### src/rtl/mips_pkg.sv
// Shared MIPS core definitions: word/address types and fetch-related constants.
// Used by fetch_stage, imem and the decode stage.
package mips_pkg;

  typedef logic [31:0] word_t;
  typedef logic [31:0] addr_t;

  localparam word_t NOP_INST         = 32'h0000_0000;  // sll $0,$0,0
  localparam addr_t INST_BYTES       = 32'd4;
  localparam int    WORD_SHIFT       = 2;
  localparam addr_t DEFAULT_RESET_PC = 32'h0000_0000;

endpackage

### src/rtl/if_id_reg.sv
// IF/ID pipeline register: instruction word, its PC+4 and a valid flag.
// Priority is rst > flush > load; with none asserted the contents hold.
module if_id_reg
  import mips_pkg::*;
#(
  parameter logic [31:0] NOP_INST = mips_pkg::NOP_INST
) (
  input  logic        clk,
  input  logic        rst,
  input  logic        load,
  input  logic        flush,
  input  logic [31:0] inst_in,
  input  logic [31:0] pc4_in,
  output logic        valid,
  output logic [31:0] inst,
  output logic [31:0] pc4
);

  // NOTE: sequential state is written only with non-blocking assignments so
  // every flop samples its inputs as they were before the edge.
  always_ff @(posedge clk) begin
    if (rst || flush) begin
      valid <= 1'b0;
      inst  <= NOP_INST;
      pc4   <= '0;
    end else if (load) begin
      valid <= 1'b1;
      inst  <= inst_in;
      pc4   <= pc4_in;
    end
  end

endmodule

### src/rtl/fetch_stage.sv
// Instruction-fetch stage: PC register, next-PC selection (redirect > stall >
// sequential), imem word addressing and the IF/ID register.
module fetch_stage
  import mips_pkg::*;
#(
  parameter logic [31:0] RESET_PC = mips_pkg::DEFAULT_RESET_PC,
  parameter logic [31:0] NOP_INST = mips_pkg::NOP_INST
) (
  input  logic        clk,
  input  logic        rst,
  input  logic        stall,
  input  logic        redirect_valid,
  input  logic [31:0] redirect_target,
  output logic [31:0] imem_addr,
  input  logic [31:0] imem_inst,
  output logic [31:0] pc,
  output logic        if_id_valid,
  output logic [31:0] if_id_inst,
  output logic [31:0] if_id_pc4,
  output logic [31:0] fetch_count
);

  addr_t pc_next;
  addr_t pc_plus4;
  logic  load;

  assign pc_plus4  = pc + INST_BYTES;  // modulo 2^32: 0xFFFF_FFFC wraps to 0
  assign imem_addr = pc >> WORD_SHIFT;

  // A redirect squashes the wrong-path fetch, so only a clean edge loads IF/ID.
  assign load = !stall && !redirect_valid;

  // NOTE: pc_next is given a default before any branch so no path leaves it
  // unassigned, which would otherwise infer a latch.
  always_comb begin
    pc_next = pc;
    if (redirect_valid) begin
      pc_next = {redirect_target[31:2], 2'b00};
    end else if (!stall) begin
      pc_next = pc_plus4;
    end
  end

  always_ff @(posedge clk) begin
    if (rst) begin
      pc          <= {RESET_PC[31:2], 2'b00};
      fetch_count <= '0;
    end else begin
      pc <= pc_next;
      if (load) begin
        fetch_count <= fetch_count + 32'd1;
      end
    end
  end

  if_id_reg #(
    .NOP_INST (NOP_INST)
  ) u_if_id_reg (
    .clk     (clk),
    .rst     (rst),
    .load    (load),
    .flush   (redirect_valid),
    .inst_in (imem_inst),
    .pc4_in  (pc_plus4),
    .valid   (if_id_valid),
    .inst    (if_id_inst),
    .pc4     (if_id_pc4)
  );

endmodule

### config.mk
export PLATFORM = asap7
export DESIGN_NAME = fetch_stage
export DESIGN_NICKNAME = d
export VERILOG_FILES = /design/src/rtl/mips_pkg.sv /design/src/rtl/if_id_reg.sv /design/src/rtl/fetch_stage.sv
export SDC_FILE = /design/constraint.sdc
export NUM_CORES = 1
export LEC_CHECK = 0
export BUFFER_PORTS_ARGS = -buffer_cell BUFx2_ASAP7_75t_R
export CORE_MARGIN = 1
export CORE_UTILIZATION = 52
export CORNER = BC
export DETAILED_ROUTE_END_ITERATION = 8
export PLACE_DENSITY = 0.94
export SYNTH_ARGS = -nofsm -noshare
export SYNTH_HDL_FRONTEND = slang
export SYNTH_SLANG_ARGS = --single-unit
### constraint.sdc
# times in ps, capacitances in fF
create_clock -name clk -period 270 [get_ports clk]
set_clock_uncertainty 15 [all_clocks]
set_input_delay 13.5 -clock clk [delete_from_list [all_inputs] [get_ports clk]]
set_output_delay 13.5 -clock clk [all_outputs]
set_load 1 [all_outputs]
; After elaboration in Yosys (flattened, before gate mapping)
; Cells that the tools add are included.
[classes]
n_addsub = 2
eq_ne = 1
n_mux = 2
n_reduce_logical = 5
[op_table]
columns = operator, count
row1 = 32-bit 2-to-1 mux, 2
row2 = 32-bit by 1-bit adder with 32-bit output (second input constant), 1
row3 = 32-bit by 3-bit adder with 32-bit output (second input constant), 1
row4 = 1-bit zero test, 2
row5 = 2-bit by 1-bit != test with 1-bit output (second input constant), 1
row6 = 2-bit OR reduction, 1
row7 = 1-bit logical AND, 1
row8 = 1-bit logical OR, 1
[totals]
ff_bits = 129
inputBits = 68

; Logic depth before layout (Yosys ltp)
[logic_depth]
ltp_word = 3
depth_mapped = 8

; Hierarchy
; A second synthesis with hierarchy kept.
[unflattened]
hier_cells = 828
hier_area_um2 = 98.255
[by_module_without_submodules]
columns = module, n_inst, cells_per_inst, area_per_inst_um2
row1 = fetch_stage, 1, 483, 56.031
row2 = if_id_reg, 1, 345, 42.224

; Least setup slack after synthesis
; OpenSTA, ideal clock, no wires.
[synth_path]
path_kind = register to register
start = reg fetch_count[2]
end = reg fetch_count[29]
setup_ps = 15.1
t_arrival_ps = 221.6
required_ps = 239.9
setup_slack_ps = 18.3
path_stages_with_launch = 8
n_path_buf = 2
synth_period_minus_slack_ps = 251.7
cell_sequence = DFFHQNx1 > OR5x1 > OR5x1 > BUFx6f > OR3x2 > BUFx6f > OR4x1 > AOI21x1
[synth_between]
elab_chain_len = 1
[synth_rtl]
columns = element, line
row1 = start: declaration, fetch_stage.sv:20  ; output logic [31:0] fetch_count
row2 = start signal: assignment, fetch_stage.sv:51  ; fetch_count <= fetch_count + 32'd1;
row3 = 32-bit by 1-bit adder with 32-bit output, fetch_stage.sv:51
; No other way between the ends.
; A chain may end at the register's enable or synchronous reset.

; Worst setup path after layout
[layout_path]
start = reg pc[3]
end = reg pc[30]
[layout_between]
elab_chain_len = 3
[layout_rtl]
columns = element, line
row1 = start: declaration, fetch_stage.sv:16  ; output logic [31:0] pc,
row2 = start signal: assignment, fetch_stage.sv:46  ; pc <= {RESET_PC[31:2], 2'b00};
row3 = start signal: assignment, fetch_stage.sv:49  ; pc <= pc_next;
row4 = 32-bit by 3-bit adder with 32-bit output, fetch_stage.sv:27  ; assign pc_plus4 = pc + INST_BYTES;
row5 = 32-bit 2-to-1 mux, fetch_stage.sv:39  ; end else if (!stall) begin
row6 = 32-bit 2-to-1 mux, fetch_stage.sv:37  ; if (redirect_valid) begin
; No other way between the ends. The select of a mux whose other input is x is not followed.

==> flow_metrics.tcl <==
set metrics [dict create \
    outcome "completed" \
    dp_hpwl_um 1581 \
    wl_per_cell_um 2.153 \
    syn_inst 744 \
    start_util_pct 52.91 \
    multi_input_area_um2 41.33 \
    dp_cells 1004 \
    vias 8753 \
    yosys-top-cells-area "DFFHQNx1 (41%), INVx1 (6.4%), BUFx2 (6.3%)" \
    first_pass_iters 4 \
    antennaDiodeCount 0 \
    wl_m2_um 856 \
    gp_congestion 0.5508 \
    max_freq_mhz 3838 \
    fin_cells 1252 \
    viasPerCell 6.991 \
    root_buffer "BUFx4" \
    clk_pin_slew_ps 12 \
    grt_pass1_vias 8156 \
    synth_warnings 1 \
    async_reset_ff_share_pct 0 \
    finalCriticalPeriod_ps 260.6 \
    reg2reg_depth 7 \
    netlist_area_um2 89.61 \
    yosys_most_used_dff "DFFHQNx1" \
    powerDensity_nw_per_um2 16140 \
    track_usage_pct 13.97 \
    m3_length_um 1325 \
    start_kind "register" \
    min_period_over_period_pct 96.51 \
    drive_above_1_share_pct 55.10 \
    cts_max_path_buffers 2 \
    cts_tree "done" \
    cts_resized 0 \
    finalMaxSlewViolations 0 \
    tns_ps 0 \
    avgSynthCellArea_um2 0.1204 \
    drt_iter0_markers 241 \
    rsz0062_at_grt "no" \
    yosys-top-cells-count "INVx1 (131), DFFHQNx1 (125), BUFx2 (77)" \
    synth_cell_types 28 \
    r2r_end "pc[30]" \
    synth_comb_area_leader "simple AND/OR/NAND/NOR gates" \
    grt-ovfl-total 0 \
    whs_path_depth 5 \
    ys_seq_area_share_pct 40.68 \
    setup_viol 0 \
    cpLargestDelayFamily "simple AND/OR/NAND/NOR gates" \
    power.leakage_uw 0.08374 \
    cts_hold_buf 208 \
    area_growth_pct 41.86 \
    synth.top_cell.area_share_pct 40.68 \
    die_w_um 15.13 \
    hold_class "in -> reg" \
    fillers 632 \
    tightest_slew_ps 150.9 \
    synth_compound_area_share_pct 19.39 \
    cpMaxStageDelayCell "DFFHQNx1" \
    critical_path_class "reg -> reg" \
    holdPathEnd "pc[12]" \
    cts_setup_buffers 0 \
    ff2ff_setup_slack_ps 9 \
    hp-start "stall" \
    grt_pass1_wl_um 4085 \
    pin_count 229 \
    drc 0 \
    die_area_um2 228.8 \
    synth-seq-cells 125 \
    grt_max_degree 71 \
    synth-simple-area-share_pct 24.59 \
    yosys.area.top_type "DFFHQNx1" \
    vdd_drop_max_mv 6.630 \
    core_area_um2 169.4 \
    dieHeight_um 15.13 \
    cts_max_level 4 \
    hold_viol 0 \
    routed_wl_um 2695 \
    insertion_delay_ps 62 \
    clock_sinks 125 \
    synth_xor_xnor_area_share_pct 2.148 \
    maxCapViolCount 0 \
    yosys.area_share.adder_pct 0 \
    r2r_start "pc[3]" \
    arrival_ps 302 \
    yosysMostFrequentCell "INVx1" \
    crit_path_end_kind "register" \
    cpMostUsedCell "OR3x1" \
    rows 48 \
    ant_nets 0 \
    wl_m4_um 405 \
    numCtsBuffers 17 \
    fin_nets 1211 \
    required_ps 312 \
    critPathBufInv 2 \
    io_buffer_count 220 \
    cpPeakStageDelay_ps 47 \
    cp_max_fo 6 \
    seq_area_um2 36.45 \
    relSlewSlack_pct 52.83 \
    cp_cell_sequence "OR3x1 -> BUFx3 -> OR3x1 -> OR3x1 -> OA211x2 -> OR3x1 -> BUFx2" \
]
-- sequential cells by signal, summed over array words and instances, names as in the netlist --
| name | cells |
|---|---|
| u_if_id_reg.inst | 32 |
| fetch_count | 32 |
| u_if_id_reg.pc4 | 30 |
| u_if_id_reg.valid | 1 |
| pc | 30 |
-- layout by cell type (no fill, tap or decap), drive strengths merged, types with 4 or more instances in the layout --
cell	instances
AND2	24
AND3	46
DFFHQN	125
TIELO	6
OAI21	23
XNOR2	12
OR5	10
OR2	49
NOR3	7
OA21	20
BUF	481
OR4	26
OR3	37
AOI21	6
AO22	4
INV	137
AO32	22
AO21	35
NAND2	23
NOR2	13
OA211	44
-- cells by family after synthesis --
group,Yosys count
DFF,125
AOI/OAI and AO/OA,158
buffers and inverters,211
and+or+nand+nor,237
xor gates and xnor gates,12
other,1
-- power breakdown --
group	leakage (µW)	switching, µW	internal [µW]
clock	0.00674	327	701
combinational	0.0566	120	159
sequential	0.0204	18.9	726
-- how the worst max path moves through the flow --
stage	startpoint	endpoint	slack (ps)	cells past startpoint
global placement	pc[3]	pc[30]	29	6
CTS	pc[3]	pc[30]	13	7
finish	pc[3]	pc[30]	9	7
detailed placement	pc[3]	pc[30]	25	6
floorplan	fetch_count[2]	fetch_count[29]	18	7
global route	pc[3]	pc[30]	6	7
-- area by class of cell --
cell class	instances	share of cell area, %
multi-input cells	407	32.52
flip-flops and latches	125	28.67
repair buffers	455	26.40
clock buffers	26	5.081
inverters	131	4.507
well taps	96	2.202
clock inverters	6	0.4129
tie cells	6	0.2064
-- routing by layer --
metal  vias up  track usage (%)  part of all wire [%]
M1        3256                -                     -
M2        4493            28.70                    32
M3         857            29.47                    49
M4         147            5.336                    15
M5           0            4.202                   4.0
M6           0                0                     0
M7           -                0                     0
-- tightest hold or removal path: cells and delay by family --
family	cells	cell delay, ps
AND/OR/NAND/NOR	1	12
AO/OA/AOI/OAI	2	24
buffers and inverters	2	31
-- metrics by stage --
stage / power, µW / hold WS [ps] / cell area, µm² / util [%] / worst slack, ps
after CTS: 2036 / -12.26 / 126.5 / 74.72 / 13.19
after floorplan: 904.6 / 1.567 / 89.83 / - / 18.29
after global routing: 2086 / 0.6873 / 127.1 / 75.06 / 5.596
after global placement: 961.5 / 15.46 / 104.4 / 61.64 / 29.14
final: 2052 / 1.601 / 127.1 / 75.06 / 9.435
after detailed placement: 963.6 / 15.60 / 104.4 / 61.64 / 25.44
Power figures use the tool's default switching activity.
